**src/rtl/quadrature_input_filter.sv**
```systemverilog
// Synchronises and persistence-filters encoder A/B pins, then decodes step/dir/illegal-transition.
// Latency: pin to clean level in 2+FILTER_CYCLES clocks, step one clock later; no backpressure, step is a bare pulse.
module quadrature_input_filter #(
    parameter int FILTER_CYCLES = 16,
    parameter int FILTER_W      = 5,
    parameter bit X4_MODE       = 1'b1
) (
    input  logic CLK,
    input  logic RST_N,
    input  logic A,
    input  logic B,
    input  logic ERR_CLR,
    output logic A_clean,
    output logic B_clean,
    output logic step,
    output logic dir,
    output logic err
);

    localparam int STARTUP_CYCLES = FILTER_CYCLES + 3;
    localparam logic [FILTER_W-1:0] CNT_LAST     = FILTER_W'(FILTER_CYCLES - 1);
    localparam logic [FILTER_W-1:0] STARTUP_LAST = FILTER_W'(STARTUP_CYCLES);

    // Bit 1 carries channel A, bit 0 channel B throughout.
    logic [1:0]          s1_q, s1_d;
    logic [1:0]          s2_q, s2_d;
    logic [1:0]          clean_q, clean_d;
    logic [1:0]          prev_q, prev_d;
    logic [FILTER_W-1:0] cnt_q [2];
    logic [FILTER_W-1:0] cnt_d [2];
    logic [FILTER_W-1:0] startup_q, startup_d;
    logic                step_q, step_d;
    logic                dir_q, dir_d;
    logic                err_q, err_d;
    logic [1:0]          chg;
    logic                blank;

    always_comb begin
        s1_d = {A, B};
        s2_d = s1_q;
    end

    always_comb begin
        for (int i = 0; i < 2; i++) begin
            cnt_d[i]   = '0;
            clean_d[i] = clean_q[i];
            if (s2_q[i] != clean_q[i]) begin
                if (cnt_q[i] == CNT_LAST) begin
                    clean_d[i] = s2_q[i];
                end else begin
                    cnt_d[i] = cnt_q[i] + 1'b1;
                end
            end
        end
    end

    always_comb begin
        chg       = clean_q ^ prev_q;
        blank     = (startup_q != STARTUP_LAST);
        startup_d = blank ? startup_q + 1'b1 : startup_q;
        prev_d    = clean_q;
        step_d    = 1'b0;
        dir_d     = dir_q;
        err_d     = err_q & ~ERR_CLR;
        // Blanking swallows whatever the pins were parked at when reset released.
        if (!blank) begin
            case (chg)
                2'b11: err_d = 1'b1;
                2'b10, 2'b01: begin
                    // CW successor of {a,b} is {b,~a}: 00->01->11->10->00.
                    dir_d  = (clean_q == {prev_q[0], ~prev_q[1]});
                    step_d = X4_MODE || chg[1];
                end
                default: ;
            endcase
        end
    end

    always_ff @(posedge CLK or negedge RST_N) begin
        if (!RST_N) begin
            s1_q      <= '0;
            s2_q      <= '0;
            clean_q   <= '0;
            prev_q    <= '0;
            cnt_q[0]  <= '0;
            cnt_q[1]  <= '0;
            startup_q <= '0;
            step_q    <= 1'b0;
            dir_q     <= 1'b0;
            err_q     <= 1'b0;
        end else begin
            s1_q      <= s1_d;
            s2_q      <= s2_d;
            clean_q   <= clean_d;
            prev_q    <= prev_d;
            cnt_q[0]  <= cnt_d[0];
            cnt_q[1]  <= cnt_d[1];
            startup_q <= startup_d;
            step_q    <= step_d;
            dir_q     <= dir_d;
            err_q     <= err_d;
        end
    end

    assign A_clean = clean_q[1];
    assign B_clean = clean_q[0];
    assign step    = step_q;
    assign dir     = dir_q;
    assign err     = err_q;

endmodule

```
**config.mk**
```make
export PLATFORM = ihp-sg13g2
export DESIGN_NAME = quadrature_input_filter
export DESIGN_NICKNAME = d
export VERILOG_FILES = /design/src/rtl/quadrature_input_filter.sv
export SDC_FILE = /design/constraint.sdc
export NUM_CORES = 1
export LEC_CHECK = 0
export ABC_AREA = 1
export BUFFER_PORTS_ARGS = -buffer_cell sg13g2_buf_2
export CORE_MARGIN = 24
export CORE_UTILIZATION = 50
export DETAILED_ROUTE_END_ITERATION = 12
export GPL_TIMING_DRIVEN = 0
export PLACE_DENSITY_LB_ADDON = 0.25
export SYNTH_ARGS = -nofsm -noshare
export SYNTH_HDL_FRONTEND = slang
export SYNTH_SLANG_ARGS = --single-unit
export TNS_END_PERCENT = 50
```
**constraint.sdc**
```tcl
create_clock -name CLK -period 0.8 [get_ports CLK]
set_clock_uncertainty 0.15 [all_clocks]
set_input_delay 0 -clock CLK [delete_from_list [all_inputs] [get_ports CLK]]
set_output_delay 0 -clock CLK [all_outputs]
set_load 0.02 [all_outputs]
```
**Word level (Yosys, flattened, before mapping)**

Cells that the tools add are included.

- Register bits: 26
- Input port bits: 5
- Output and inout port bits: 5
- Word-level logic and storage cells: 40

- $add $sub $neg: 3
- Equal/unequal tests: 9
- Multiplexer cells: 8
- Bitwise logic cells: 5
- Reduce and logical (&&, ||, !) cells: 4

Operators with widths:

| cell | count |
|---|---|
| $mux 5 | 4 |
| $add 5x1->5 const B | 3 |
| $eq 5x4->1 const B | 2 |
| $reduce_and 2->1 | 3 |
| $ne 5x5->1 const B | 1 |
| $eq 2x2->1 const B | 2 |
| $mux 1 | 4 |
| $not 1->1 | 3 |
| $eq 2x1->1 const B | 1 |
| $eq 2x2->1 | 1 |
| $ne 1x1->1 | 2 |
| $reduce_or 2->1 | 1 |
| $xor 2x2->2 | 1 |
| $and 1x1->1 | 1 |

**Logic depth before layout (Yosys ltp)**

Gate-level depths: netlist of the first run.

- Word-level depth: 5
- Gate-level depth with buffers: 7
- Depth with buffers taken out: 7

**Least setup slack after synthesis of the first run**

OpenSTA, ideal clock, no wires.

- Path kind: register to register
- Start point: register clean_q[1]
- End point: register dir_q, in the netlist dir
- Library setup time: 0.118 ns
- Arrival time: 0.681 ns
- Required time: 0.532 ns
- Setup slack: -0.149 ns
- Stages on the path, launching flop included: 6
- Buffers on the path: 0
- Clock period less this slack: 0.949 ns
- Cell sequence: dfrbpq_1 xor2_1 nand2_1 nor2b_2 nand2_2 nand2_2

- Word-level cells in the longest chain between the ends: 4
- Elaborated cells between the ends (all ways): 6
- Classes of those cells: 3 x eq/ne; 1 x bitwise; 2 x reduce/logical

Ends and longest elaborated chain:

| element | line | RTL |
|---|---|---|
| start, declared | 27 | `logic [1:0] clean_q, clean_d;` |
| start signal, assigned | 94 | `clean_q <= clean_d;` |
| $xor 2x2->2 | 58 | `chg = clean_q ^ prev_q;` |
| $eq 2x2->1 / $eq 2x1->1 (equally long branches) | 67 | `case (chg)` |
| $reduce_or 2->1 | 67 |  |
| $reduce_and 2->1 (no line) | n/a |  |
| end signal, assigned | 100 | `dir_q <= dir_d;` |
| end, declared | 33 | `logic dir_q, dir_d;` |

Parallel ways exist; a longest one is shown, timed or not.
A chain may end at the register's enable or synchronous reset.

**Worst setup path in the final report of the first run**

- Start point: register startup_q[0]
- End point: register dir_q, in the netlist dir

- Word-level cells in the longest chain between the ends: 3

Ends and longest elaborated chain:

| element | line | RTL |
|---|---|---|
| start, declared | 31 | `logic [FILTER_W-1:0] startup_q, startup_d;` |
| start signal, assigned | 98 | `startup_q <= startup_d;` |
| $ne 5x5->1 | 59 | `blank = (startup_q != STARTUP_LAST);` |
| $not 1->1 (no line) | n/a |  |
| $reduce_and 2->1 (no line) | n/a |  |

Every way passes these cells.

==> results of run 1 <==
power by group through the flow:
stage / Clock (mW) / Combinational (mW) / Sequential (mW)
6_report: 0.409 / 0.0729 / 1.76
3_3_place_gp: 0 / 0.0473 / 1.79
5_1_grt: 0.485 / 0.0821 / 1.76
4_1_cts: 0.421 / 0.0712 / 1.76
2_1_floorplan: 0 / 0.0224 / 1.79
3_5_place_dp: 0 / 0.0548 / 1.79
critical path, delay by kind of cell, from the launching register on:
family | cells | cell delay (ps)
DFF | 1 | 210
and+or+nand+nor | 6 | 420
cell usage in the layout (no fill, tap or decap):
master	netlist	routed
a21oi_2	0	1
nor2_1	8	8
nand3_1	2	2
inv_2	0	4
nor2b_2	1	1
a21oi_1	4	3
dlygate4sd3_1	0	3
nand2_1	8	5
inv_4	1	2
nor3_1	2	1
dfrbpq_2	0	12
and3_1	1	1
nor3_2	3	4
nand2b_1	1	1
xnor2_1	5	5
buf_2	0	15
xor2_1	5	5
nand2_2	7	10
o21ai_1	6	6
dfrbpq_1	26	14
nor2b_1	4	4
inv_1	10	7
buf_1	0	19
routing by layer:
| metal | wire length, um | global-route usage (%) | vias up |
|---|---|---|---|
| Metal3 | 1070 | 5.26 | 6 |
| Metal2 | 1410 | 8.36 | 291 |
| Metal5 | 0 | 0 | - |
| Metal4 | 18 | 0 | 0 |
| Metal1 | - | - | 393 |
state kept, by name, indices dropped and copies added, names as in the netlist:
name	count
clean_q	2
cnt_q	10
dir	1
err	1
prev_q	2
s1_q	2
s2_q	2
startup_q	5
step	1
cells by family after synthesis:
logic type      share of synthesized area, %
compound gates                          4.72
xor+xnor                                7.55
buf+inv                                 3.40
flops                                   66.2
simple gates                            18.1
what timing repair did:
item | CTS | global route
hold endpoints to repair | 3 | 0
setup buffers | 11 | 3
resized for setup | 9 | 12
pin swaps | 5 | 7
hold buffers | 3 | 0
endpoints found under the setup margin | 20 | 22
stage by stage:
stage	setup TNS, ps	cell area, sq um	power [mW]
4_1_cts	-660	2260	2.25
6_report	-891	2320	2.24
2_1_floorplan	-67.2	1930	1.81
3_3_place_gp	-372	2010	1.84
3_5_place_dp	-587	2050	1.85
5_1_grt	-2160	2320	2.32
worst paths after layout:
path | start | endpoint | slack [ps]
worst max-delay path | startup_q[0]$_DFFE_PN0P_ | dir$_DFFE_PN0P_ | -90
worst min register to register | s1_q[0]$_DFF_PN0_ | s2_q[0]$_DFF_PN0_ | 60
min in group asynchronous | RST_N | startup_q[4]$_DFFE_PN0P_ | 80
worst max register to register | startup_q[0]$_DFFE_PN0P_ | dir$_DFFE_PN0P_ | -90
worst min-delay path | s1_q[0]$_DFF_PN0_ | s2_q[0]$_DFF_PN0_ | 60
max in group asynchronous | RST_N | step$_DFF_PN0_ | 290
cell type report:
type                       instances  share of cell area (%)
sequential                        26                    56.0
multi-input combinational         57                    26.3
timing repair buffer              31                    11.7
inverter                          11                    3.37
clock buffer                       6                    2.27
clock inverter                     2                   0.470
==> out/summary.txt, run 1 <==
fin crit period = 893 ps
Reg power frac = 78.5%
Switching Power = 313 uW
CTS tree = done
routed len/inst = 18.8 um
Remaining Overflow, GRT = 0
pre-CTS setup slack = -95.9 ps
FMAX = 1.12 GHz
Rows = 15
Worst-path clk slew = 70 ps
ant diodes = 0
pin count of the biggest net entering global routing = 9
Worst path most repeated cell = nand2_2
overall routing resource usage = 3.32%
# setup viols final = 19
antenna-violating nets left = 0
slowest CP cell = dfrbpq_2
initial antenna violation count = 0
top cells by area, synth = dfrbpq_1 66%, nand2_2 4.0%, xnor2_1 3.8%, xor2_1 3.8%, nand2_1 3.0%
DP HPWL = 1760 um
non-filler instance count after layout = 133
multi-input logic area = 608 sq um
YS warnings = 1
register area = 1300 sq um
Pint = 1.93 mW
area leader, netlist = dfrbpq_1
PD cells = 969 nW/um^2
Data required, critical path = 740 ps
fin nets = 137
Critical Path Start Type = flip-flop
# IOs = 10
Gate power share = 3.2%
via-per-instance ratio = 5.19
drt drc = 0
Core Area = 3510 sq um
critical path arrival = 830 ps
H-tree levels = 2
R2R depth = 6
Filler cells = 180
vias = 690
failing checks = setup timing
Rel. slew slack = 91.4%
most common cell in the netlist = dfrbpq_1
DR pass1 iterations = 3
Clock Path Buffers = 2
Yosys cell types = 17
Top FF cell, synth = dfrbpq_1
cell count after synthesis = 94
Post-Syn Nets = 99
CP cell instances = nand2_2 > nor3_2 > nand2_2 > nor2b_2 > nand2_2 > nand2_2
Min Hold Slack = 55.6 ps
vias in the first global route = 744
Starting Density = 54.8%
sequential-to-total area share from yosys stat = 66.2%
worst hold path type = flip-flop to flip-flop
Worst-Margin Slew = 216 ps
final hold vios = 0
first-pass GRT wire length = 4350 um
Area Overhead vs Synth = 20.4%
CTS Buf Count = 5
LEAKAGE = 86.8 nW
share of cells above drive strength 1 = 36.8%
port bufs = 9
synthesis-stage register bit count = 26
Worst Path Class, Setup = flip-flop to flip-flop
Mapped Area = 1920 sq um
Setup crit end kind = flip-flop
PnR worst setup slack = -92.6 ps
routability cong. = 0.486
clock power share = 18.2%
hold depth = 0
max-slew violation total from the final report = 0
initial drt markers = 43
RSZ-0062 raised after global routing = true
CTS Sinks = 26
max-fanout violation count = 0
Die ar. = 12100 sq um
Max FO, Critical Path = 3
syn avg cell area = 20.5 sq um
Final period util = 112%
CP peak stage delay = 210 ps
share of the synthesized area in the top cell type = 66.2%
Root Buffer = buf_2
worst vdd ir = 0.0103 V
Well-Tap Cells = 0
status = complete, but fails checks
final wirelength = 2500 um
MaxCap Viol Count = 0
Die Y = 110 um
DIE WIDTH = 110 um
switch share = 13.9%
Final Core Density = 65.9%
Clk Latency, worst-skew pair = 200 ps
top post-synthesis cells by count = 26 x dfrbpq_1, 10 x inv_1, 8 x nand2_1, 8 x nor2_1, 7 x nand2_2
placed cells = 108
No activity file was read; power rests on OpenSTA's default activity.
==> inputs of run 2 (changes only) <==
--- a/config.mk
+++ b/config.mk
@@ -5,11 +5,10 @@
 export SDC_FILE = /design/constraint.sdc
 export NUM_CORES = 1
 export LEC_CHECK = 0
-export ABC_AREA = 1
 export BUFFER_PORTS_ARGS = -buffer_cell sg13g2_buf_2
-export CORE_MARGIN = 24
-export CORE_UTILIZATION = 50
+export CORE_AREA = 24 24 87 90
 export DETAILED_ROUTE_END_ITERATION = 12
+export DIE_AREA = 0 0 111 114
 export GPL_TIMING_DRIVEN = 0
 export PLACE_DENSITY_LB_ADDON = 0.25
 export SYNTH_ARGS = -nofsm -noshare
==> run 2 against run 1 <==
Compared with the run above: the run still ends with setup timing unresolved; via count is 2.0% lower; wire length rose by 4.2%; setup slack worse by 75 ps; power increased by 1.7%; count of clock-buffer cells in the layout unchanged; utilization fell by 5.0 points; combinational power grew 44%; sequential share of layout area fell by 0.088 points; global-route usage down 0.21 points; synthesized cell count shrank 14%; largest power group unchanged; highest routed layer unchanged.
==> out/summary.txt, run 2 <==
status = complete, but fails checks
failing checks = setup timing
overall routing resource usage = 3.11%
YS warnings = 1
MaxCap Viol Count = 0
Rows = 16
final hold vios = 0
crit-path leading delay family = simple AND/OR/NAND/NOR gates
Worst Path Buf+Inv = 1
biggest regs = cnt_q: 10 flops, startup_q: 5 flops
Critical Path Start Type = flip-flop
commonest non-fill, non-tap cells in the layout = 20 x buf_1, 19 x buf_2, 14 x dfrbpq_1
critical path arrival = 890 ps
area leader, netlist = dfrbpq_1
syn avg cell area = 22.8 sq um
DP HPWL = 1650 um
H-tree levels = 2
most common cell after layout, fill and taps aside = buf_1
slowest CP cell = dfrbpq_2
Clock Path Buffers = 2
max reg flops = 10
Well-Tap Cells = 0
fin area = 2320 sq um
PnR worst setup slack = -168 ps
Setup crit end kind = flip-flop
CTS Buf Count = 5
PD cells = 985 nW/um^2
DR pass1 iterations = 4
first-pass GRT wire length = 4230 um
synthesis-stage register bit count = 26
max-fanout violation count = 0
drt drc = 0
fin crit period = 968 ps
Data required, critical path = 720 ps
Yosys cell types = 15
Remaining Overflow, GRT = 0
Clk Latency, worst-skew pair = 200 ps
DRT Metal2 WL = 1510 um
share of the synthesized area in the top cell type = 68.9%
Filler cells = 201
Die ar. = 12700 sq um
Post-Syn Nets = 86
Rel. slew slack = 90.9%
RSZ-0062 raised after global routing = true
DIE WIDTH = 111 um
most flop-heavy register = cnt_q
DR WL Metal3 = 1080 um
CP peak stage delay = 210 ps
vias = 676
setup TNS = -1190 ps
share of cells above drive strength 1 = 31.3%
routed len/inst = 20.3 um
CTS tree = done
Root Buffer = buf_2
cell count after synthesis = 81
pin count of the biggest net entering global routing = 9
ant diodes = 0
worst hold path type = input port to asynchronous set/reset pin
LEAKAGE = 104 nW
Die Y = 114 um
routability cong. = 0.478
Starting Density = 48.6%
sequential-to-total area share from yosys stat = 68.9%
# IOs = 10
via-per-instance ratio = 5.28
Metal4 WL = 14 um
CTS Sinks = 26
register area = 1300 sq um
initial drt markers = 33
Worst Path Class, Setup = flip-flop to flip-flop
initial antenna violation count = 0
port bufs = 9
Top FF cell, synth = dfrbpq_1
pre-CTS setup slack = -272 ps
Core Area = 3800 sq um
Worst-Margin Slew = 227 ps
max-slew violation total from the final report = 0
antenna-violating nets left = 0
fin nets = 132
Worst-path clk slew = 70 ps
Mapped Area = 1850 sq um
Area Overhead vs Synth = 25.4%
top cells by area, synth = dfrbpq_1 69%, xnor2_1 7.1%, xor2_1 5.5%, nor2_1 5.1%, mux2_1 2.0%
worst vdd ir = 0.00692 V
Max FO, Critical Path = 4
most common cell in the netlist = dfrbpq_1
vias in the first global route = 722
Placed Area = 1970 sq um
FMAX = 1.03 GHz
multi-input logic area = 588 sq um
# setup viols final = 13
top post-synthesis cells by count = 26 x dfrbpq_1, 13 x nor2_1, 9 x xnor2_1
Final period util = 121%
CP cell instances = and2_2 > nand3_1 > buf_4 > o21ai_1 > a22oi_1
final wirelength = 2600 um
==> run 2: cell count changes after synthesis, sizes merged, moves of 4 or more <==
cell	change
xnor2	+4
a21oi	-4
nor3	-5
nand2	-10
and2	+4
nor2	+5
inv	-10
==> run 2: cells by family after synthesis <==
| logic type | after synthesis | share of synthesized area (%) |
|---|---|---|
| AND/OR/NAND/NOR | 32 | 14.2 |
| flip-flops | 26 | 68.9 |
| XOR/XNOR | 16 | 12.6 |
| AO/OA/AOI/OAI | 4 | 2.06 |
| multiplexers | 2 | 1.96 |
| buffers and inverters | 1 | 0.294 |
==> run 2: worst reg2reg max path, delay by kind of cell (launching register included) <==
family,cells,stage delay (ps)
AND/OR/NAND/NOR,2,220
flip-flops,1,210
AO/OA/AOI/OAI,2,170
buffers and inverters,1,110
==> run 2: area by class of cell <==
class / count / share of cell area (%)
Clock buffer: 6 / 2.27
Clock inverter: 2 / 0.469
Inverter: 1 / 0.235
Multi-Input combinational cell: 54 / 25.4
Sequential cell: 26 / 55.9
Timing Repair Buffer: 39 / 15.8
==> run 2: final timing paths <==
kind                       cells past startpoint                      from  slack [ps]                        to
hold reg to reg                                0         s1_q[0]$_DFF_PN0_          60         s2_q[0]$_DFF_PN0_
setup / recovery                               5  startup_q[1]$_DFFE_PN0P_        -170           dir$_DFFE_PN0P_
max in group asynchronous                      3                     RST_N         310        cnt_q[9]$_DFF_PN0_
setup reg to reg                               5  startup_q[1]$_DFFE_PN0P_        -170           dir$_DFFE_PN0P_
hold / removal                                 3                     RST_N          60  startup_q[2]$_DFFE_PN0P_
min in group CLK                               0         s1_q[0]$_DFF_PN0_          60         s2_q[0]$_DFF_PN0_
==> run 2: per-layer routing <==
| metal | part of all wire [%] | global-route usage [%] |
|---|---|---|
| Metal2 | 58 | 7.91 |
| Metal3 | 42 | 4.92 |
| Metal4 | 0.54 | 0 |
| Metal5 | 0 | 0 |
==> run 2: report_power, final <==
part	internal [mW]	switching, mW
combinational	0.0541	0.0507
sequential	1.76	0.0137
clock	0.147	0.258
total	1.96	0.322
==> run 2: repair_timing <==
| action | 4_1_cts | 5_1_grt |
|---|---|---|
| setup buffers | 14 | 10 |
| hold endpoints to repair | 3 | 0 |
| resized for setup | 10 | 10 |
| hold buffers | 3 | 0 |
| pin swaps | 11 | 12 |
| setup endpoints to repair | 14 | 20 |
==> run 2: stage by stage <==
step                power [mW]  hold slack [ps]  std cells  utilization (%)
CTS                       2.27             55.8        120             58.4
global placement          1.86            -58.0         90             50.9
finish                    2.28             55.7        128             61.0
global route              2.36             58.6        128             61.0
floorplan                 1.83             -118         81                -
detailed placement        1.87            -58.7         95             51.8
==> inputs of run 3 (changes only) <==
--- a/config.mk
+++ b/config.mk
@@ -7,6 +7,7 @@
 export LEC_CHECK = 0
 export BUFFER_PORTS_ARGS = -buffer_cell sg13g2_buf_2
 export CORE_AREA = 24 24 87 90
+export CTS_BUF_LIST = sg13g2_buf_16
 export DETAILED_ROUTE_END_ITERATION = 12
 export DIE_AREA = 0 0 111 114
 export GPL_TIMING_DRIVEN = 0
==> run 3 against run 2 <==
Compared with the run above: the flow still finishes with violations (setup timing); wire length is 2.7% higher; sequential share of layout area is 2.9 points lower; first-iteration DRC count is 18% higher; sequential cell count stayed put; die area stayed put; largest cell class unchanged; largest power group unchanged; highest routed layer unchanged.
==> out/summary.txt, run 3 (same netlist as run 2, synthesis figures left out) <==
most common cell after layout, fill and taps aside = buf_1
ant diodes = 0
antenna-violating nets left = 0
Worst-path clk slew = 20 ps
pin count of the biggest net entering global routing = 9
DR pass1 iterations = 4
Die Y = 114 um
biggest regs = cnt_q: 10 flops, startup_q: 5 flops
status = complete, but fails checks
Remaining Overflow, GRT = 0
most flop-heavy register = cnt_q
max-fanout violation count = 0
pre-CTS setup slack = -272 ps
PD cells = 1300 nW/um^2
final hold vios = 0
Power Total = 3.18 mW
Core Area = 3800 sq um
Gate power share = 2.9%
switch share = 13.5%
Area Overhead vs Synth = 32.6%
share of cells above drive strength 1 = 27.0%
Root Buffer = buf_16
Max FO, Critical Path = 4
CTS Buf Count = 5
Clk Latency, worst-skew pair = 130 ps
RSZ-0062 raised after global routing = true
drt drc = 0
Final period util = 119%
Rel. slew slack = 90.8%
Data required, critical path = 660 ps
Well-Tap Cells = 0
initial drt markers = 39
CTS Sinks = 26
Metal4 WL = 13 um
via-per-instance ratio = 5.46
vias in the first global route = 695
CTS tree = done
initial antenna violation count = 0
Worst Path Class, Setup = flip-flop to flip-flop
placed cells = 95
port bufs = 9
fin crit period = 954 ps
worst hold path type = flip-flop to flip-flop
commonest non-fill, non-tap cells in the layout = 20 x buf_1, 13 x nor2_1, 13 x dfrbpq_2, 13 x dfrbpq_1, 12 x buf_2
Critical Path Start Type = flip-flop
Critical R2R Launch = startup_q[1]$_DFFE_PN0P_
DRT Metal2 WL = 1530 um
Rows = 16
max-slew violation total from the final report = 0
overall routing resource usage = 3.22%
Starting Density = 48.6%
hold_sp = s1_q[0]$_DFF_PN0_
# IOs = 10
PnR worst setup slack = -154 ps
Worst-Margin Slew = 231 ps
DR WL Metal3 = 1130 um
Reg power frac = 56.6%
routed len/inst = 21.2 um
Die ar. = 12700 sq um
Clock Path Buffers = 2
Switching Power = 428 uW
failing checks = setup timing
critical path arrival = 810 ps
DIE WIDTH = 111 um
worst vdd ir = 0.0171 V
H-tree levels = 2
FMAX = 1.05 GHz
# setup viols final = 14
non-filler instance count after layout = 126
Pint = 2.75 mW
MaxCap Viol Count = 0
routability cong. = 0.478
DP HPWL = 1650 um
max reg flops = 10
R2R setup slack = -150 ps
Setup crit end kind = flip-flop
fin nets = 130
clock power share = 40.5%
LEAKAGE = 104 nW
first-pass GRT wire length = 4210 um
crit path from = startup_q[1]$_DFFE_PN0P_
final wirelength = 2680 um
vias = 688
[run 3: layer usage]
layer,part of all wire [%],global-route usage (%)
Metal4,0.49,0
Metal2,57,8.91
Metal3,42,4.58
Metal5,0,0
[run 3: final timing paths]
path / cells after the start / to
max: 5 / dir$_DFFE_PN0P_
min: 0 / s2_q[0]$_DFF_PN0_
max reg2reg: 5 / dir$_DFFE_PN0P_
min reg2reg: 0 / s2_q[0]$_DFF_PN0_
max in group asynchronous: 3 / cnt_q[9]$_DFF_PN0_
min in group asynchronous: 3 / startup_q[2]$_DFFE_PN0P_
[run 3: layout make-up]
cell class                      count  area (sq um)
Fill cell                         177          1350
Sequential cell                    26          1300
Multi-Input combinational cell     54           573
Timing Repair Buffer               37           332
Clock buffer                        5           227
Clock inverter                      3          16.3
Inverter                            1          5.44
[run 3: critical path, stage by stage (launching register included)]
cell,delay (ps)
dfrbpq_2,180
and2_2,120
nand3_1,100
buf_4,110
o21ai_1,90
a22oi_1,80
[run 3: what timing repair did]
action,in CTS,in global routing
endpoints found under the setup margin,11,20
pin swaps,9,14
hold endpoints to repair,3,0
cloned,0,0
hold buffers,3,0
setup buffers,10,11
gates resized for setup,5,10
[run 3: power by group through the flow]
| stage | Combinational, mW | Sequential, mW | Clock [mW] |
|---|---|---|---|
| after floorplan | 0.0253 | 1.81 | 0 |
| after global placement | 0.0524 | 1.81 | 0 |
| after detailed placement | 0.0601 | 1.81 | 0 |
| after CTS | 0.0694 | 1.80 | 1.31 |
| after global routing | 0.101 | 1.80 | 1.38 |
| final | 0.0919 | 1.80 | 1.29 |
[run 3: per-stage QoR]
step	setup TNS [ps]	utilization, %	hold slack (ps)	instance area [sq um]
6_report	-1090	64.5	40.3	2450
5_1_grt	-1880	64.5	44.1	2450
4_1_cts	-743	62.1	41.2	2360
3_5_place_dp	-1220	51.8	-58.7	1970
3_3_place_gp	-1010	50.9	-58.0	1930
2_1_floorplan	-398	-	-118	1850
